===== config.mk =====
export PLATFORM = ihp-sg13g2
export DESIGN_NAME = alu_sequencer
export DESIGN_NICKNAME = d
export VERILOG_FILES = /design/src/rtl/alu_sequencer.sv
export SDC_FILE = /design/constraint.sdc
export NUM_CORES = 1
export LEC_CHECK = 0
export BUFFER_PORTS_ARGS = -buffer_cell sg13g2_buf_2
export CAP_MARGIN = 20
export CORE_MARGIN = 20
export CORE_UTILIZATION = 35
export CTS_CLUSTER_SIZE = 8
export DETAILED_ROUTE_END_ITERATION = 16
export GPL_TIMING_DRIVEN = 1
export SLEW_MARGIN = 20
export SYNTH_ARGS = -nofsm -noshare
export SYNTH_HDL_FRONTEND = slang
export SYNTH_SLANG_ARGS = --single-unit

===== constraint.sdc =====
create_clock -name clk -period 2.85 [get_ports clk]
set_clock_uncertainty 0.2 [all_clocks]
set_input_delay 0.4275 -clock clk [delete_from_list [all_inputs] [get_ports clk]]
set_output_delay 0.4275 -clock clk [all_outputs]
set_load 0.02 [all_outputs]

===== src/rtl/alu_sequencer.sv =====
// Repeated-operation sequencer: drives an external combinational ALU cmd_rpt+1 times and returns the final result.
// Optional macro ALU_SEQ_PIPE_EN lets a new command be accepted on the same edge as the response handshake.
module alu_sequencer (
    input  logic        clk,
    input  logic        rst_n,
    input  logic        cmd_valid,
    output logic        cmd_ready,
    input  logic [3:0]  cmd_op,
    input  logic [15:0] cmd_x,
    input  logic [15:0] cmd_y,
    input  logic [3:0]  cmd_rpt,
    output logic [15:0] alu_x,
    output logic [15:0] alu_y,
    output logic [3:0]  alu_op,
    input  logic [15:0] alu_z,
    output logic        rsp_valid,
    input  logic        rsp_ready,
    output logic [15:0] rsp_z,
    output logic        rsp_zero
);

    // Handshakes: a transfer happens on a rising edge where valid && ready are both 1.
    typedef enum logic [1:0] {IDLE, EXEC, RESP} state_e;

    state_e      state_q, state_d;
    logic [3:0]  op_q, op_d;
    logic [15:0] x_q, x_d;
    logic [15:0] y_q, y_d;
    logic [3:0]  cnt_q, cnt_d;
    logic [15:0] rsp_z_q, rsp_z_d;
    logic        load;

    always_comb begin
        state_d   = state_q;
        op_d      = op_q;
        x_d       = x_q;
        y_d       = y_q;
        cnt_d     = cnt_q;
        rsp_z_d   = rsp_z_q;
        cmd_ready = 1'b0;
        rsp_valid = 1'b0;
        load      = 1'b0;

        case (state_q)
            IDLE: begin
                cmd_ready = 1'b1;
                if (cmd_valid) begin
                    load    = 1'b1;
                    state_d = EXEC;
                end
            end
            EXEC: begin
                // cnt counts remaining feedback passes; the last pass goes to rsp_z instead.
                if (cnt_q != 4'd0) begin
                    if (op_q[3]) begin
                        y_d = alu_z;
                    end else begin
                        x_d = alu_z;
                    end
                    cnt_d = cnt_q - 4'd1;
                end else begin
                    rsp_z_d = alu_z;
                    state_d = RESP;
                end
            end
            RESP: begin
                rsp_valid = 1'b1;
                if (rsp_ready) begin
`ifdef ALU_SEQ_PIPE_EN
                    cmd_ready = 1'b1;
                    if (cmd_valid) begin
                        load    = 1'b1;
                        state_d = EXEC;
                    end else begin
                        state_d = IDLE;
                    end
`else
                    state_d = IDLE;
`endif
                end
            end
            default: state_d = IDLE;
        endcase

        if (load) begin
            op_d  = cmd_op;
            x_d   = cmd_x;
            y_d   = cmd_y;
            cnt_d = cmd_rpt;
        end
    end

    always_ff @(posedge clk or negedge rst_n) begin
        if (!rst_n) begin
            state_q <= IDLE;
            op_q    <= 4'd0;
            x_q     <= 16'd0;
            y_q     <= 16'd0;
            cnt_q   <= 4'd0;
            rsp_z_q <= 16'd0;
        end else begin
            state_q <= state_d;
            op_q    <= op_d;
            x_q     <= x_d;
            y_q     <= y_d;
            cnt_q   <= cnt_d;
            rsp_z_q <= rsp_z_d;
        end
    end

    // ALU operands come straight from registers so cmd_* never reaches the ALU combinationally.
    assign alu_x    = x_q;
    assign alu_y    = y_q;
    assign alu_op   = op_q;
    assign rsp_z    = rsp_z_q;
    assign rsp_zero = (rsp_z_q == 16'h0000);

endmodule

==> results of run 1 <==
==> worst max path at each step <==
stage / to / depth (start not counted)
final: rsp_zero / 3
after global routing: rsp_zero / 3
after CTS: rsp_zero / 3
after detailed placement: alu_y[13] / 8
after global placement: alu_y[13] / 8
after floorplan: rsp_zero / 2
==> power by group <==
part	internal [mW]	switching, mW
Sequential	1.69	0.181
Clock	0.428	0.241
Combinational	0.599	0.780
Total	2.72	1.20
==> logic make-up after synthesis <==
kind of cell / share of synthesized area, %
simple gates: 11.5
buf+inv: 9.61
flops: 56.5
compound gates: 14.5
mux: 7.87
==> critical path, stage by stage (launching register included) <==
cell	delay [ns]
dfrbpq_1	0.19
nor4_1	0.20
and4_1	0.18
buf_2	0.10
==> cell type report <==
| cell class | count | area [sq um] | share of cell area [%] |
|---|---|---|---|
| sequential | 58 | 2840 | 44.3 |
| multi-input combinational | 156 | 1700 | 26.5 |
| timing repair buffer | 144 | 1260 | 19.7 |
| clock buffer | 17 | 392 | 6.11 |
| inverter | 33 | 180 | 2.80 |
| clock inverter | 6 | 32.7 | 0.509 |
==> cells in the final DEF (no fill, tap or decap), types with 8 or more instances in the layout <==
cell type,instances
a21oi_1,35
a22oi_1,32
buf_1,26
buf_2,117
buf_8,16
dfrbpq_1,58
inv_1,39
mux2_1,13
mux2_2,8
nand2_1,31
==> flip-flops by register name (all words and copies together) (netlist names) <==
name	cells
cnt_q	4
alu_x	16
rsp_z	16
state_q	2
alu_op	4
alu_y	16
==> layer usage <==
metal / vias up / track usage [%]
Metal4: 0 / 0
Metal5: - / 0
Metal3: 13 / 11.4
Metal2: 1048 / 15.9
Metal1: 1253 / -
==> metrics by stage <==
step	std cells	total power, mW	util, %
after floorplan	265	2.83	-
after global placement	391	3.24	44.2
after detailed placement	391	3.28	44.2
after CTS	414	3.96	47.3
after global routing	414	4.14	47.3
final	414	3.92	47.3
==> impl_metrics.json, run 1 <==
{
  "fmax_mhz": 614,
  "hpwl_mm": 10.4,
  "die_h_um": 160,
  "nNetsFinal": 470,
  "syn-num-nets": 325,
  "worstReg2RegEnd": "rsp_z[2]",
  "critPathLaunchType": "register",
  "rrSetupSlack_ns": 1.24,
  "syn_to_final_growth_pct": 27.6,
  "fillers": 823,
  "drt-pass1-iter-count": 4,
  "hp-class": "input port to register",
  "cts_resized": 0,
  "place.port_buffers": 114,
  "synth.avg_cell_area_sq_um": 19.0,
  "yosysSeqAreaShare_pct": 56.5,
  "setup_viol": 0,
  "leakage_nw": 484,
  "synth_common_cells": "58 x dfrbpq_1, 35 x a21oi_1, 33 x inv_1",
  "synth_area_leaders": "dfrbpq_1 57%, a22oi_1 6.9%, a21oi_1 6.3%",
  "drive_above_1_share_pct": 37.2,
  "h-tree-depth": 4,
  "failed_checks": "max-fanout violations",
  "die_x_um": 160,
  "cp_max_fo": 3,
  "die_area_sq_um": 25500,
  "antenna_cells": 0,
  "gr-usage-all-layers_pct": 6.71,
  "place_area_sq_um": 5990,
  "synth_most_common_cell": "dfrbpq_1",
  "synthCells": 265,
  "grt_pass1_vias": 2572,
  "hold_viol_final": 0,
  "finalInstanceArea_sq_um": 6410,
  "drt-total-wl_mm": 12.7,
  "root_buffer": "buf_4",
  "wl_per_cell_um": 30.6,
  "pin_count": 115,
  "yosysTopAreaCell": "dfrbpq_1",
  "setup.worst_path.start": "rsp_z[10]",
  "rsz0062_at_grt": "false",
  "syn_area_sq_um": 5030,
  "numCtsBuffers": 17,
  "synthFlopType": "dfrbpq_1",
  "num_vias": 2314,
  "drv_fanout": 1,
  "r2r_cells": 6,
  "drv_slew": 0,
  "grt_pass1_wl_mm": 18.6,
  "setup_slack_ns": 1.22,
  "drc": 0,
  "pre_cts_slack_ns": 1.13,
  "ant_nets": 0,
  "cts_hold_buffers": 0,
  "p_per_area_nw_per_um2": 612,
  "slew_headroom_pct": 90.4,
  "highest_layer": "Metal4",
  "grt_max_degree": 17,
  "peakVddDrop_v": 0.00554,
  "clock_sinks": 58,
  "yosysWarnings": 1,
  "cts_tree": "done",
  "rows": 30,
  "drt_iter0_markers": 135,
  "critPathKind": "register to primary output",
  "core_region_area_sq_um": 13600,
  "hold_end": "alu_op[3]",
  "start_util_pct": 37.1,
  "synth-seq-cells": 58,
  "worstSkewPairLatency_ns": 0.33,
  "drt-vias-per-instance": 5.59,
  "wl_metal3_mm": 6.00,
  "holdPathStages": 3,
  "crit_arrival_ns": 1.00,
  "antenna_found_initial": 0,
  "synth_top_area_share_pct": 56.5,
  "nWellTaps": 0,
  "critPathCaptureType": "primary output",
  "fin_hold_ws_ns": 0.0591,
  "grt.overflow.total": 0,
  "fin_crit_sh_pct": 57.2,
  "wl_metal2_mm": 6.61,
  "dr_wl_metal4_um": 42,
  "run_status": "finished with violations",
  "r2r_start": "state_q[1]",
  "worst-slew-pin-transition_ns": 0.241,
  "gp_congestion": 0.543,
  "cts.path.max_buffers": 2,
  "cts_setup_buffers": 0,
  "clk_pin_slew_worst_paths_ns": 0.03,
  "setup_tns_ns": 0,
  "worst_hold_startpoint": "cmd_op[3]",
  "fin_crit_ns": 1.63,
  "maxCapViolCount": 0,
  "synthDistinctLibCells": 27,
  "required_ns": 2.22
}
(Power assumes the default switching activity.)
==> inputs of run 2 (changes only) <==
Clock period 2.85 ns to 1.5 ns, I/O delays scaled along.
==> run 2 against run 1 <==
  * Design area is 17% higher
  * Final cell count is 17% higher
  * Critical path depth stayed put
  * Largest power group unchanged
  * Highest routed layer unchanged
  * Clock power is 88% higher
  * Combinational power is 110% higher
  * Count of clock-buffer cells in the layout stayed put
  * Die area stayed put
  * Sequential power is 92% higher
  * The flow still finishes with violations (max-fanout violations)
  * Via count is 14% higher
  * Wire length is 7.7% higher
  * Flip-flop and latch count stayed put
  * Largest cell class unchanged
  * Sequential share of layout area is 6.6 points lower
  * Critical endpoint unchanged
==> impl_metrics.json, run 2 (synthesis gave the netlist of run 1 again) <==
{
  "run_status": "finished with violations",
  "failed_checks": "max-fanout violations",
  "drv_fanout": 1,
  "fin_crit_sh_pct": 94.1,
  "fmax_mhz": 708,
  "drive_above_1_share_pct": 34.2,
  "maxCapViolCount": 0,
  "drv_slew": 0,
  "antenna_found_initial": 0,
  "critPathMaxStageDelay_ns": 0.21,
  "grt.overflow.total": 0,
  "antenna_cells": 0,
  "rows": 30,
  "slowest_stage": "dfrbpq_1",
  "nNetsFinal": 541,
  "clk_pin_slew_worst_paths_ns": 0.03,
  "clock_sinks": 58,
  "fin_crit_ns": 1.41,
  "critPathKind": "register to primary output",
  "hpwl_mm": 10.6,
  "hp-class": "register to register",
  "leakage_nw": 442,
  "critPathLaunchType": "register",
  "setup_viol": 0,
  "wl_per_cell_um": 28.1,
  "place.port_buffers": 114,
  "crit_arrival_ns": 0.99,
  "core_region_area_sq_um": 13600,
  "gp_congestion": 0.540,
  "required_ns": 1.07,
  "start_util_pct": 37.1,
  "cp_max_fo": 3,
  "mostFrequentLayoutCells": "123 x buf_2, 59 x dlygate4sd3_1, 58 x dfrbpq_1",
  "worstSkewPairLatency_ns": 0.33,
  "slew_headroom_pct": 88.3,
  "die_h_um": 160,
  "pre_cts_slack_ns": 0.0823,
  "crit_chain": "nor4_1 -> and4_1 -> buf_2",
  "drt-vias-per-instance": 5.42,
  "setup_slack_ns": 0.0881,
  "finalInstanceArea_sq_um": 7530,
  "drt-pass1-iter-count": 6,
  "grt_pass1_vias": 2758,
  "die_area_sq_um": 25500,
  "drc": 0,
  "place_area_sq_um": 6070,
  "hold_viol_final": 0,
  "nWellTaps": 0,
  "fin_util_pct": 55.6,
  "critPathCaptureType": "primary output",
  "fillers": 737,
  "h-tree-depth": 4,
  "numCtsBuffers": 17,
  "drt-total-wl_mm": 13.6,
  "drt_iter0_markers": 151,
  "worst-slew-pin-transition_ns": 0.294,
  "gr-usage-all-layers_pct": 7.16,
  "final_common_cell": "buf_2",
  "root_buffer": "buf_4",
  "p_per_area_nw_per_um2": 1020,
  "pin_count": 115,
  "cts.path.max_buffers": 2,
  "cts_tree": "done",
  "die_x_um": 160,
  "grt_pass1_wl_mm": 20.0,
  "peakVddDrop_v": 0.0152,
  "ant_nets": 0,
  "setup_tns_ns": 0,
  "syn_to_final_growth_pct": 49.9,
  "num_vias": 2631,
  "grt_max_degree": 17,
  "rsz0062_at_grt": "false"
}
## run 2: changes by cell type in the layout (fill, tap and decap cells not counted), sizes merged
cell / delta
dlygate4sd3: +59
buf: +12
## run 2: final cells by class
cell class	instances	area, sq um	share of cell area (%)
Sequential cell	58	2840	37.7
Clock inverter	6	32.7	0.434
Multi-Input combinational cell	156	1720	22.9
Timing Repair Buffer	215	2360	31.4
Clock buffer	17	392	5.20
Inverter	33	180	2.38
## run 2: layer usage
metal   global-route usage [%]  up-vias  part of all wire, %  routed length, um
Metal5                       0        -                    0                  0
Metal4                       0        0                  1.5                203
Metal3                    11.3       47                   44               6060
Metal1                       -     1399                    -                  -
Metal2                    18.1     1185                   54               7360
## run 2: worst max-delay path: cells and delay by family (launching register included)
family / cells / cell delay [ns]
DFF: 1 / 0.21
buffers and inverters: 1 / 0.10
and+or+nand+nor: 2 / 0.36
## run 2: power by group
group          internal [mW]  total [mW]  switching (mW)
combinational           1.32        2.84            1.52
sequential              3.22        3.59           0.378
clock                  0.813        1.26           0.442
## run 2: worst paths after layout
| kind | to | cells past startpoint | start | slack (ns) |
|---|---|---|---|---|
| hold reg to reg | alu_y[9] | 2 | alu_y[9] | 0.09 |
| setup / recovery | rsp_zero | 3 | rsp_z[11] | 0.09 |
| hold / removal | alu_y[9] | 2 | alu_y[9] | 0.09 |
| max in group asynchronous | rsp_z[8] | 4 | rst_n | 0.43 |
| min in group asynchronous | alu_y[11] | 2 | rst_n | 0.29 |
| setup reg to reg | alu_x[10] | 5 | state_q[1] | 0.10 |
## run 2: through the flow
| step | power, mW | hold slack [ns] | std cells |
|---|---|---|---|
| 4_1_cts | 7.64 | 0.0931 | 480 |
| 3_3_place_gp | 6.22 | 0.0811 | 398 |
| 5_1_grt | 8.09 | 0.108 | 485 |
| 2_1_floorplan | 5.37 | 0.104 | 265 |
| 6_report | 7.69 | 0.0920 | 485 |
| 3_5_place_dp | 6.27 | 0.0845 | 398 |
## run 2: what timing repair did
item | 4_1_cts | 5_1_grt
hold endpoints to repair | 58 | 0
endpoints found under the setup margin | 0 | 7
gates resized for setup | 0 | 2
setup buffers | 0 | 5
hold buffers | 59 | 0
==> inputs of run 3 (changes only) <==
Settings changed: ABC_AREA set to 1, PLACE_DENSITY_LB_ADDON set to 0.25.
==> run 3 against run 2 <==
  * The run still ends with max-fanout violations unresolved
  * Largest cell class unchanged
  * Largest power group unchanged
  * Synthesized area grew 5.9%
  * Count of clock-buffer cells in the layout did not move
  * Clock power about the same
  * Flip-flop and latch count did not move
  * Critical path type unchanged
  * Critical path depth rose by 1
  * Via count grew 15%
  * Highest routed layer unchanged
==> impl_metrics.json, run 3 <==
{
  "antenna_cells": 0,
  "synth-seq-cells": 58,
  "cp_max_fo": 3,
  "hold_end": "alu_x[3]",
  "rows": 31,
  "cts_tree": "done",
  "antenna_found_initial": 0,
  "root_buffer": "buf_4",
  "drive_above_1_share_pct": 29.5,
  "critPathMaxStageDelay_ns": 0.20,
  "grt_max_degree": 17,
  "p_per_area_nw_per_um2": 935,
  "crit_arrival_ns": 0.97,
  "synth_top_area_share_pct": 53.4,
  "synthDistinctLibCells": 20,
  "rrSetupSlack_ns": 0.14,
  "finalInstanceArea_sq_um": 7960,
  "mostFrequentLayoutCells": "123 x buf_2, 88 x nand2_1, 60 x inv_1",
  "grt.overflow.total": 0,
  "synthFlopType": "dfrbpq_1",
  "drv_slew": 0,
  "ant_nets": 0,
  "wl_per_cell_um": 25.4,
  "worstReg2RegEnd": "rsp_z[8]",
  "grt_pass1_vias": 3251,
  "drv_fanout": 1,
  "die_x_um": 163,
  "drt-vias-per-instance": 5.23,
  "required_ns": 1.07,
  "worst_hold_startpoint": "cmd_valid",
  "fmax_mhz": 715,
  "rsz0062_at_grt": "false",
  "yosysWarnings": 1,
  "pin_count": 115,
  "drt_iter0_markers": 140,
  "gr-usage-all-layers_pct": 7.58,
  "yosysSeqAreaShare_pct": 53.4,
  "fin_crit_ns": 1.40,
  "nNetsFinal": 636,
  "synth_most_common_cell": "nand2_1",
  "fin_crit_sh_pct": 93.3,
  "gp_congestion": 0.535,
  "hpwl_mm": 11.3,
  "dr_wl_metal4_um": 223,
  "final_common_cell": "buf_2",
  "yosysTopAreaCell": "dfrbpq_1",
  "hp-class": "input port to register",
  "setup_viol": 0,
  "highest_layer": "Metal4",
  "start_util_pct": 37.0,
  "grt_pass1_wl_mm": 22.0,
  "run_status": "finished with violations",
  "num_vias": 3036,
  "cts.path.max_buffers": 2,
  "crit_chain": "nor4_2 -> nand2_1 -> nor3_2 -> buf_2",
  "h-tree-depth": 4,
  "syn_area_sq_um": 5320,
  "nWellTaps": 0,
  "die_h_um": 163,
  "wl_metal3_mm": 6.94,
  "drt-total-wl_mm": 14.7,
  "drt-pass1-iter-count": 4,
  "drc": 0,
  "maxCapViolCount": 0,
  "slew_headroom_pct": 90.6,
  "r2r_start": "cnt_q[0]",
  "leakage_nw": 464,
  "syn-num-nets": 417,
  "placed_cells": 498,
  "holdPathStages": 6,
  "place_area_sq_um": 6550,
  "slowest_stage": "dfrbpq_1",
  "layoutNonFillerInstCount": 580,
  "fillers": 817,
  "synth.avg_cell_area_sq_um": 14.9,
  "critPathCaptureType": "primary output",
  "critPathLaunchType": "register",
  "place.port_buffers": 114,
  "synthCells": 357,
  "die_area_sq_um": 26700,
  "failed_checks": "max-fanout violations",
  "r2r_cells": 5,
  "setup_tns_ns": 0,
  "clock_sinks": 58,
  "worstSkewPairLatency_ns": 0.33,
  "worst-slew-pin-transition_ns": 0.237,
  "clk_pin_slew_worst_paths_ns": 0.03,
  "wl_metal2_mm": 7.57,
  "peakVddDrop_v": 0.0145,
  "numCtsBuffers": 17,
  "synth_area_leaders": "dfrbpq_1 53%, nand2_1 12%, o21ai_1 8.9%",
  "syn_to_final_growth_pct": 49.6,
  "critPathKind": "register to primary output",
  "synth_common_cells": "88 x nand2_1, 58 x dfrbpq_1, 54 x inv_1",
  "hold_viol_final": 0,
  "core_region_area_sq_um": 14400
}
[run 3: area by class of cell]
class / count / area, sq um / share of cell area (%)
clock buffer: 17 / 392 / 4.92
inverter: 54 / 294 / 3.69
clock inverter: 6 / 32.7 / 0.410
multi-input combinational: 225 / 1990 / 25.0
sequential: 58 / 2840 / 35.7
timing repair buffer: 220 / 2410 / 30.3
[run 3: worst max-delay path: cells and delay by family, from the launching register on]
kind | cells | cell delay, ns
and+or+nand+nor | 3 | 0.34
DFF | 1 | 0.20
buffers and inverters | 1 | 0.11
[run 3: worst max-delay path by stage]
stage,start,to,cells past startpoint
floorplan,state_q[0],alu_x[14],7
global placement,cmd_valid,alu_x[8],9
detailed placement,cnt_q[0],rsp_z[12],5
CTS,rsp_z[15],rsp_zero,4
global route,cnt_q[0],alu_x[11],7
finish,rsp_z[10],rsp_zero,4
[run 3: what timing repair did]
item	in CTS	in global routing
hold buffers	58	0
endpoints found under the setup margin	1	2
endpoints found under the hold margin	62	0
pin swaps	0	3
gates resized for setup	1	2
setup buffers	0	1
[run 3: metal layers]
metal / track usage, % / up-vias
Metal5: 0 / -
Metal4: 0 / 0
Metal3: 12.8 / 53
Metal2: 18.1 / 1369
Metal1: - / 1614
[run 3: power by group]
group | internal (mW) | switching, mW | total (mW)
Combinational | 1.10 | 1.57 | 2.67
Sequential | 3.17 | 0.333 | 3.50
Clock | 0.813 | 0.459 | 1.27
[run 3: metrics by stage]
step | power (mW) | hold slack [ns] | util, % | setup slack, ns
floorplan | 5.05 | 0.0814 | - | 0.267
finish | 7.44 | 0.0742 | 55.3 | 0.101
global route | 7.89 | 0.0572 | 55.3 | 0.00261
global placement | 6.05 | 0.0856 | 45.5 | 0.195
CTS | 7.48 | 0.0637 | 55.1 | 0.0414
detailed placement | 6.09 | 0.0905 | 45.5 | 0.151
[run 3: cells by family after synthesis]
family,Yosys count,share of synthesized area [%]
simple gates,165,26.0
buf+inv,74,9.75
flops,58,53.4
compound gates,56,9.55
mux,3,1.02
xor+xnor,1,0.273
